<file path="src/rtl/uart_tx_framer.sv">
// rtl/uart_tx_framer.sv - UART transmit framer with a small input FIFO
//
// Buffers bytes arriving through a valid/ready handshake and shifts each one
// out LSB-first as a UART frame: start bit, DATA_BITS data bits, optional even
// parity, one stop bit. Every bit lasts exactly one baud_tick period. Frames
// are sent back to back while the FIFO holds data.
//
// Build option: define UART_TX_PARITY_EN to insert an even-parity bit after
// the data bits. The port list is the same in both builds.
//
// Ports:
//   clk         in   system clock
//   rst_n       in   asynchronous active-low reset
//   baud_tick   in   one-clk pulse at each bit boundary
//   tx_data     in   byte to send
//   tx_valid    in   tx_data valid
//   tx_ready    out  FIFO can accept a byte (not full)
//   tx          out  serial line, idle high, registered
//   busy        out  high whenever the framer is not idle
//   fifo_count  out  bytes currently held in the FIFO
module uart_tx_framer #(
  parameter int DATA_BITS = 8,
  parameter int FIFO_AW   = 2
) (
  input  logic                 clk,
  input  logic                 rst_n,
  input  logic                 baud_tick,
  input  logic [DATA_BITS-1:0] tx_data,
  input  logic                 tx_valid,
  output logic                 tx_ready,
  output logic                 tx,
  output logic                 busy,
  output logic [FIFO_AW:0]     fifo_count
);

  localparam int DEPTH = 1 << FIFO_AW;
  localparam int IDX_W = (DATA_BITS > 1) ? $clog2(DATA_BITS) : 1;

  localparam logic [FIFO_AW:0]   CNT_FULL = DEPTH[FIFO_AW:0];
  localparam logic [FIFO_AW:0]   CNT_ONE  = 1;
  localparam logic [FIFO_AW-1:0] PTR_ONE  = 1;
  localparam logic [IDX_W-1:0]   IDX_ONE  = 1;
  localparam logic [IDX_W-1:0]   LAST_IDX = IDX_W'(DATA_BITS - 1);

`ifdef UART_TX_PARITY_EN
  typedef enum logic [2:0] {
    S_IDLE, S_START, S_DATA, S_PARITY, S_STOP
  } state_t;
`else
  typedef enum logic [2:0] {
    S_IDLE, S_START, S_DATA, S_STOP
  } state_t;
`endif

  // FIFO storage and bookkeeping
  logic [DATA_BITS-1:0] r_mem [DEPTH];
  logic [FIFO_AW-1:0]   r_wr_ptr;
  logic [FIFO_AW-1:0]   r_rd_ptr;
  logic [FIFO_AW:0]     r_count;

  // Framer state
  state_t               r_state;
  logic [DATA_BITS-1:0] r_shift;
  logic [IDX_W-1:0]     r_bit_idx;
  logic                 r_tx;
  logic                 r_busy;
`ifdef UART_TX_PARITY_EN
  logic                 r_parity;
`endif

  logic                 w_full;
  logic                 w_nonempty;
  logic                 w_push;
  logic                 w_pop;
  logic [DATA_BITS-1:0] w_head;

  assign w_full     = (r_count == CNT_FULL);
  assign w_nonempty = (r_count != '0);
  assign w_push     = tx_valid && !w_full;
  // The pop looks only at the registered count, so a byte written on a tick
  // edge is never popped on that same edge.
  assign w_pop      = baud_tick && w_nonempty &&
                      ((r_state == S_IDLE) || (r_state == S_STOP));
  assign w_head     = r_mem[r_rd_ptr];

  assign tx_ready   = !w_full;
  assign tx         = r_tx;
  assign busy       = r_busy;
  assign fifo_count = r_count;

  // Storage is not reset: the pointers and count define what is valid.
  always_ff @(posedge clk) begin
    if (w_push) begin
      r_mem[r_wr_ptr] <= tx_data;
    end
  end

  always_ff @(posedge clk or negedge rst_n) begin
    if (!rst_n) begin
      r_wr_ptr <= '0;
      r_rd_ptr <= '0;
      r_count  <= '0;
    end else begin
      if (w_push) begin
        r_wr_ptr <= r_wr_ptr + PTR_ONE;
      end
      if (w_pop) begin
        r_rd_ptr <= r_rd_ptr + PTR_ONE;
      end
      case ({w_push, w_pop})
        2'b10:   r_count <= r_count + CNT_ONE;
        2'b01:   r_count <= r_count - CNT_ONE;
        default: r_count <= r_count;
      endcase
    end
  end

  // tx is registered: each transition loads the line level of the state
  // being entered, so the line changes on the tick edge itself.
  always_ff @(posedge clk or negedge rst_n) begin
    if (!rst_n) begin
      r_state   <= S_IDLE;
      r_shift   <= '0;
      r_bit_idx <= '0;
      r_tx      <= 1'b1;
      r_busy    <= 1'b0;
`ifdef UART_TX_PARITY_EN
      r_parity  <= 1'b0;
`endif
    end else if (baud_tick) begin
      case (r_state)
        S_IDLE: begin
          r_tx <= 1'b1;
          if (w_nonempty) begin
            r_state  <= S_START;
            r_shift  <= w_head;
            r_tx     <= 1'b0;
            r_busy   <= 1'b1;
`ifdef UART_TX_PARITY_EN
            r_parity <= ^w_head;
`endif
          end
        end

        S_START: begin
          r_state   <= S_DATA;
          r_bit_idx <= '0;
          r_tx      <= r_shift[0];
          r_shift   <= r_shift >> 1;
        end

        S_DATA: begin
          if (r_bit_idx == LAST_IDX) begin
`ifdef UART_TX_PARITY_EN
            r_state <= S_PARITY;
            r_tx    <= r_parity;
`else
            r_state <= S_STOP;
            r_tx    <= 1'b1;
`endif
          end else begin
            r_bit_idx <= r_bit_idx + IDX_ONE;
            r_tx      <= r_shift[0];
            r_shift   <= r_shift >> 1;
          end
        end

`ifdef UART_TX_PARITY_EN
        S_PARITY: begin
          r_state <= S_STOP;
          r_tx    <= 1'b1;
        end
`endif

        S_STOP: begin
          if (w_nonempty) begin
            // Back-to-back frame: next start bit follows the stop bit directly.
            r_state  <= S_START;
            r_shift  <= w_head;
            r_tx     <= 1'b0;
`ifdef UART_TX_PARITY_EN
            r_parity <= ^w_head;
`endif
          end else begin
            r_state <= S_IDLE;
            r_tx    <= 1'b1;
            r_busy  <= 1'b0;
          end
        end

        default: begin
          r_state <= S_IDLE;
          r_tx    <= 1'b1;
          r_busy  <= 1'b0;
        end
      endcase
    end
  end

endmodule
</file>
<file path="config.mk">
export PLATFORM = ihp-sg13g2
export DESIGN_NAME = uart_tx_framer
export DESIGN_NICKNAME = d
export VERILOG_FILES = /design/src/rtl/uart_tx_framer.sv
export SDC_FILE = /design/constraint.sdc
export NUM_CORES = 1
export LEC_CHECK = 0
export BUFFER_PORTS_ARGS = -buffer_cell sg13g2_buf_2
export CAP_MARGIN = 20
export CORE_UTILIZATION = 41
export CTS_CLUSTER_DIAMETER = 60
export DETAILED_ROUTE_END_ITERATION = 12
export PLACE_DENSITY = 0.69
export SLEW_MARGIN = 20
export SYNTH_ARGS = -nofsm -noshare
export SYNTH_HDL_FRONTEND = slang
export SYNTH_SLANG_ARGS = --single-unit
</file>
<file path="constraint.sdc">
create_clock -name clk -period 1.35 [get_ports clk]
set_clock_uncertainty 0.2 [all_clocks]
set_input_delay 0 -clock clk [delete_from_list [all_inputs] [get_ports clk]]
set_output_delay 0 -clock clk [all_outputs]
set_load 0.005 [all_outputs]
</file>
==> reports/metrics.cfg, run 1 <==
[sta]
setup-tns-final_ns = 0
final-setup-viol-count = 0
fmax_mhz = 804
finalHoldViolations = 0
finalCritPeriodShare = 0.921
relSlewSlack = 0.902
drv_slew = 0
drv_fanout = 0
grt_setup_unrepaired = false
fin_crit_ns = 1.24
tightest_slew_ns = 0.246

[clock_network]
htreeDepth = 3
clk_pin_slew_ns = 0.05
insertion_delay_ns = 0.23
root_buffer = buf_4
cts_buffers = 9
tritoncts = built
cts.path.max_buffers = 2
clock-sinks = 54

[grt]
antenna_found_initial = 0
grt_max_degree = 9
grt_usage = 0.0527
grt_pass1_vias = 1969
grt_pass1_wl_mm = 12.0
gr-total-overflow = 0

[finish]
seq_area_mm2 = 0.00265
final_cell_mix = dfrbpq_1 (54), mux2_1 (34), tiehi (32)
multi_input_area_mm2 = 0.00196
layout_commonest_cell = dfrbpq_1
fin_cells = 305
drive_gt1_frac = 0.121
final_nets = 317
nFillCells = 653
area_growth_pct = 16.0
diodes = 0

[detailed_routing]
wl_mm = 7.35
ant_nets = 0
drc_errors = 0
num_vias = 1856
drtIter0Drc = 87
routedWlPerCell_um = 24.1
metal2_length_mm = 3.81
dr.pass1.iters = 4
vias_per_cell = 6.09
wl_metal4_um = 50
wl_metal3_mm = 3.49

[die]
die_y_um = 143
die-area_mm2 = 0.0206
core_mm2 = 0.0114
start_util = 0.422
die_w_um = 143
ios = 18
rows = 28
tapCellCount = 0

[yosys]
yosysSeqAreaShare = 0.549
synthTopCellsByArea = dfrbpq_1 (55%), mux2_1 (13%), mux4_1 (6.3%)
synth_cell_type_count = 32
netlist_instances = 222
synthesis.area_mm2 = 0.00482
avgSynthCellArea_um2 = 21.7
synth_warnings = 1
synth_seq_cells = 54
yosysTopAreaCell = dfrbpq_1
synth_top_area_frac = 0.549

[worst_setup_path]
crit_required_ns = 1.27
cp_num_buf_inv = 2
setup.worst_path.class = reg -> reg
end_kind = flop
arrival_ns = 1.16
path_max_fanout = 8
critical_path.max_stage_delay_ns = 0.24
slowest_stage = dfrbpq_1
cp_top_family = buffers and inverters
crit_path_cell_trace = buf_1 -> nand2_1 -> nand4_1 -> buf_2 -> mux2_1
cp-start-kind = flop

[place]
post-dp-hpwl_mm = 5.38
io_buffers = 17
gp_congestion = 0.450
post-place-cells = 280

[power]
worst_ir_drop_vdd_mv = 7.95
power_density_mw_per_mm2 = 1090
p_leak_nw = 394

[outcome]
status = finished, final reports clean

[job]
max_cap_viol_count = 0

[worst_hold_path]
min_path_type = reg -> reg

[per-layer routing]
layer	vias up	track usage	part of all wire
Metal1	990	-	-
Metal5	-	0	0
Metal4	0	0.000227	0.0068
Metal2	851	0.122	0.52
Metal3	15	0.0915	0.48
[worst register-to-register path: stages, from the launching register on]
cell and delay (ns):
dfrbpq_1 0.24, buf_1 0.15, nand2_1 0.09, nand4_1 0.07, buf_2 0.19, mux2_1 0.20
[cell families after synthesis]
logic type,Yosys count,share of synthesized area
AND/OR/NAND/NOR,56,0.109
other,1,0.00150
buffers and inverters,23,0.0433
multiplexers,42,0.191
AO/OA/AOI/OAI,39,0.0850
flip-flops,54,0.549
XOR/XNOR,7,0.0211
[stage by stage]
| step | hold WS, ns | instance area [um2] | worst slack (ns) | util | power, mW |
|---|---|---|---|---|---|
| 2_1_floorplan | -0.103 | 5050 | 0.130 | - | 5.03 |
| 3_3_place_gp | 0.0165 | 5250 | 0.0680 | 0.459 | 5.43 |
| 3_5_place_dp | 0.0184 | 5250 | 0.0557 | 0.459 | 5.49 |
| 4_1_cts | 0.117 | 5570 | 0.0252 | 0.487 | 6.09 |
| 5_1_grt | 0.132 | 5590 | 0.00496 | 0.489 | 6.43 |
| 6_report | 0.116 | 5590 | 0.107 | 0.489 | 6.08 |
[Yosys cell counts]
| library cell | n |
|---|---|
| nor2_2 | 1 |
| xnor2_1 | 4 |
| dfrbpq_1 | 54 |
| inv_1 | 9 |
| nand2b_1 | 1 |
| xor2_1 | 3 |
| nor3_1 | 7 |
| and3_1 | 1 |
| mux2_1 | 34 |
| nor2b_1 | 5 |
| nand2_2 | 1 |
| nor2_1 | 3 |
| or3_1 | 2 |
| nand4_1 | 11 |
| a21oi_1 | 8 |
| buf_4 | 2 |
| nand3b_1 | 1 |
| buf_2 | 6 |
| mux4_1 | 8 |
| tiehi | 1 |
| a21o_1 | 11 |
| nand3_1 | 4 |
| a21oi_2 | 1 |
| a221oi_1 | 2 |
| and4_1 | 1 |
| buf_1 | 4 |
| and2_1 | 1 |
| o21ai_1 | 17 |
| nor4_1 | 1 |
| buf_8 | 2 |
| nor3_2 | 1 |
| nand2_1 | 15 |
[state kept, by name, indices dropped and copies added, names as in the netlist]
register and flops:
fifo_count 3, r_mem 32, tx 1, r_rd_ptr 2, r_bit_idx 3, r_wr_ptr 2, r_state 2, r_shift 8
busy 1
[where the power goes]
part | internal [mW] | switching, mW
Combinational | 1.11 | 0.857
Clock | 0.251 | 0.334
Sequential | 3.21 | 0.320
Total | 4.57 | 1.51
[path summary, 6_finish.rpt]
kind / startpoint / cells after the start / endpoint / slack (ns)
hold / removal: r_shift[6]$_DFFE_PN0P_ / 1 / r_shift[6]$_DFFE_PN0P_ / 0.12
min in group asynchronous: rst_n / 2 / r_shift[1]$_DFFE_PN0P_ / 0.15
setup / recovery: fifo_count[2]$_DFFE_PN0P_ / 5 / r_mem[2][2]$_DFFE_PP_ / 0.11
max in group asynchronous: rst_n / 3 / r_bit_idx[2]$_DFFE_PN0P_ / 0.49
hold reg to reg: r_shift[6]$_DFFE_PN0P_ / 1 / r_shift[6]$_DFFE_PN0P_ / 0.12
setup reg to reg: fifo_count[2]$_DFFE_PN0P_ / 5 / r_mem[2][2]$_DFFE_PP_ / 0.11
[cell type report]
class                      count  area share
sequential                    54       0.473
multi-input combinational    144       0.351
timing repair buffer          55       0.100
tie                           32      0.0415
clock buffer                   9      0.0234
inverter                       9     0.00876
clock inverter                 2     0.00195
[repair_timing]
item                                   CTS  global route
setup endpoints to repair                0             9
endpoints found under the hold margin   52             0
hold buffers                            11             0
setup buffers                            0             3
gates resized for setup                  0             2
Note: power is estimated with default switching activity, not from simulation.
==> run 2: changes to the inputs <==
==> constraint.sdc (replaced) <==
create_clock -name clk -period 1.35 [get_ports clk]
set_clock_uncertainty 0.2 [all_clocks]
set_input_delay 0.0675 -clock clk [delete_from_list [all_inputs] [get_ports clk]]
set_output_delay 0.0675 -clock clk [all_outputs]
set_load 0.005 [all_outputs]
==> reports/metrics.cfg, run 2 (same netlist as run 1, synthesis figures left out) <==
[sta]
final-setup-viol-count = 0  ; unchanged
fmax_mhz = 774  ; -3.8%
drv_slew = 0  ; unchanged
finalCritPeriodShare = 0.958  ; +0.0365
fin_crit_ns = 1.29  ; +0.0493 ns
setup-tns-final_ns = 0  ; unchanged
tightest_slew_ns = 0.246  ; +0.000555 ns
drv_fanout = 0  ; unchanged
relSlewSlack = 0.902  ; about the same
grt_setup_unrepaired = false
finalHoldViolations = 0  ; unchanged

[power]
p_leak_nw = 394  ; about the same
power_density_mw_per_mm2 = 1090  ; +0.23%
worst_ir_drop_vdd_mv = 9.06  ; +14%

[worst_setup_path]
cp-start-kind = input port
path_max_fanout = 8  ; unchanged
slowest_stage = dlygate4sd3_1
r2r_start = r_wr_ptr[0]$_DFFE_PN0P_
setup.worst_path.class = in -> reg
crit_path_cell_trace = dlygate4sd3_1 -> buf_2 -> nand2_1 -> a21oi_1 -> nor2b_1 -> buf_8 -> mux2_1
crit_start = tx_valid
arrival_ns = 1.21  ; +0.05 ns
critical_path.max_stage_delay_ns = 0.34  ; +0.10 ns
crit_required_ns = 1.27  ; about the same
end_kind = flop
r2r_slack_ns = 0.11  ; about the same

[grt]
metal2_usage = 0.127  ; +0.00477
antenna_found_initial = 0  ; unchanged
grt_use_metal3 = 0.0857  ; -0.00578
grt_pass1_vias = 2018  ; +2.5%
metal4_usage = 0  ; -0.000227
grt_usage = 0.0520  ; -0.000645
grt_pass1_wl_mm = 11.9  ; -1.0%
grt_max_degree = 9  ; unchanged
gr-total-overflow = 0  ; unchanged
busiest_layer = Metal2

[detailed_routing]
ant_nets = 0  ; unchanged
routedWlPerCell_um = 23.9  ; -0.90%
dr.pass1.iters = 4  ; unchanged
drc_errors = 0  ; unchanged
drtIter0Drc = 70  ; -20%
vias_per_cell = 5.99  ; -1.5%
num_vias = 1816  ; -2.2%
wl_mm = 7.24  ; -1.6%

[finish]
final_nets = 315  ; -0.63%
diodes = 0  ; unchanged
nFillCells = 662  ; +1.4%
drive_gt1_frac = 0.132  ; +0.0107
reg_top3 = r_mem x32, r_shift x8
area_growth_pct = 16.1  ; about the same
layout_commonest_cell = dfrbpq_1
final_cell_mix = dfrbpq_1 (54), mux2_1 (34), tiehi (32)
largest_reg_flops = 32  ; unchanged
regMostFlops = r_mem
final_cell_area_mm2 = 0.00560  ; about the same

[clock_network]
insertion_delay_ns = 0.23  ; about the same
htreeDepth = 3  ; unchanged
postCtsSetupRepairBufs = 0  ; unchanged
cts_buffers = 9  ; unchanged
cts.path.max_buffers = 2  ; unchanged
clk_pin_slew_ns = 0.05  ; about the same
clock-sinks = 54  ; unchanged
root_buffer = buf_4
tritoncts = built

[die]
die_w_um = 143  ; unchanged
die-area_mm2 = 0.0206  ; unchanged
start_util = 0.422  ; unchanged
ios = 18  ; unchanged
core_mm2 = 0.0114  ; unchanged
die_y_um = 143  ; unchanged
tapCellCount = 0  ; unchanged
rows = 28  ; unchanged

[worst_hold_path]
min-delay-start = busy$_DFFE_PN0P_
min_path_type = reg -> reg

[job]
max_cap_viol_count = 0  ; unchanged

[place]
place_area_mm2 = 0.00527  ; +0.45%
post-dp-hpwl_mm = 5.24  ; -2.5%
io_buffers = 17  ; unchanged
gp_congestion = 0.453  ; +0.73%

[outcome]
status = finished, final reports clean

## run 2: cell types whose count changed in the layout (fill, tap and decap cells not counted), sizes merged
cell  previous run  this run
buf             53        51
## run 2: layout make-up
cell class                      count  area [um2]  share of cell area
Inverter                            9        49.0             0.00875
Timing Repair Buffer               53         564               0.101
Clock buffer                        9         131              0.0233
Tie cell                           32         232              0.0415
Clock inverter                      2        10.9             0.00194
Sequential cell                    54        2650               0.473
Multi-Input combinational cell    144        1960               0.351
## run 2: per-layer routing
metal,up-vias,wire [um]
Metal4,0,107
Metal1,981,-
Metal2,811,3830
Metal3,24,3300
Metal5,-,0
## run 2: path summary, 6_finish.rpt
path                                            end  cells after the start
setup reg to reg              r_mem[1][3]$_DFFE_PP_                      5
hold / removal                     busy$_DFFE_PN0P_                      2
setup / recovery              r_mem[1][3]$_DFFE_PP_                      7
hold reg to reg                    busy$_DFFE_PN0P_                      2
min in group asynchronous    r_shift[1]$_DFFE_PN0P_                      2
max in group asynchronous  r_bit_idx[1]$_DFFE_PN0P_                      3
## run 2: where the power goes
group	switching (mW)	internal, mW	total (mW)
clock	0.327	0.250	0.578
sequential	0.311	3.21	3.52
combinational	0.848	1.15	2.00
total	1.49	4.62	6.10
## run 2: stage by stage
step                setup slack (ns)  hold WS (ns)  std cells  total power [mW]  utilization
finish                        0.0574         0.106        303              6.10        0.490
global route                  0.0212         0.124        303              6.45        0.490
CTS                           0.0700         0.107        303              6.14        0.489
detailed placement            0.0964        0.0883        281              5.54        0.461
global placement              0.0825        0.0852        281              5.49        0.461
floorplan                      0.130       -0.0355        253              5.03            -
## run 2: worst max-delay path: cells and delay by family
kind	cells	cell delay, ns
buffers and inverters	3	0.56
AOI/OAI and AO/OA	1	0.16
muxes	1	0.16
and+or+nand+nor	2	0.24
## run 2: what timing repair did
item | CTS | global route
hold buffers | 11 | 0
setup endpoints to repair | 0 | 9
gates resized for setup | 0 | 4
hold endpoints to repair | 44 | 0
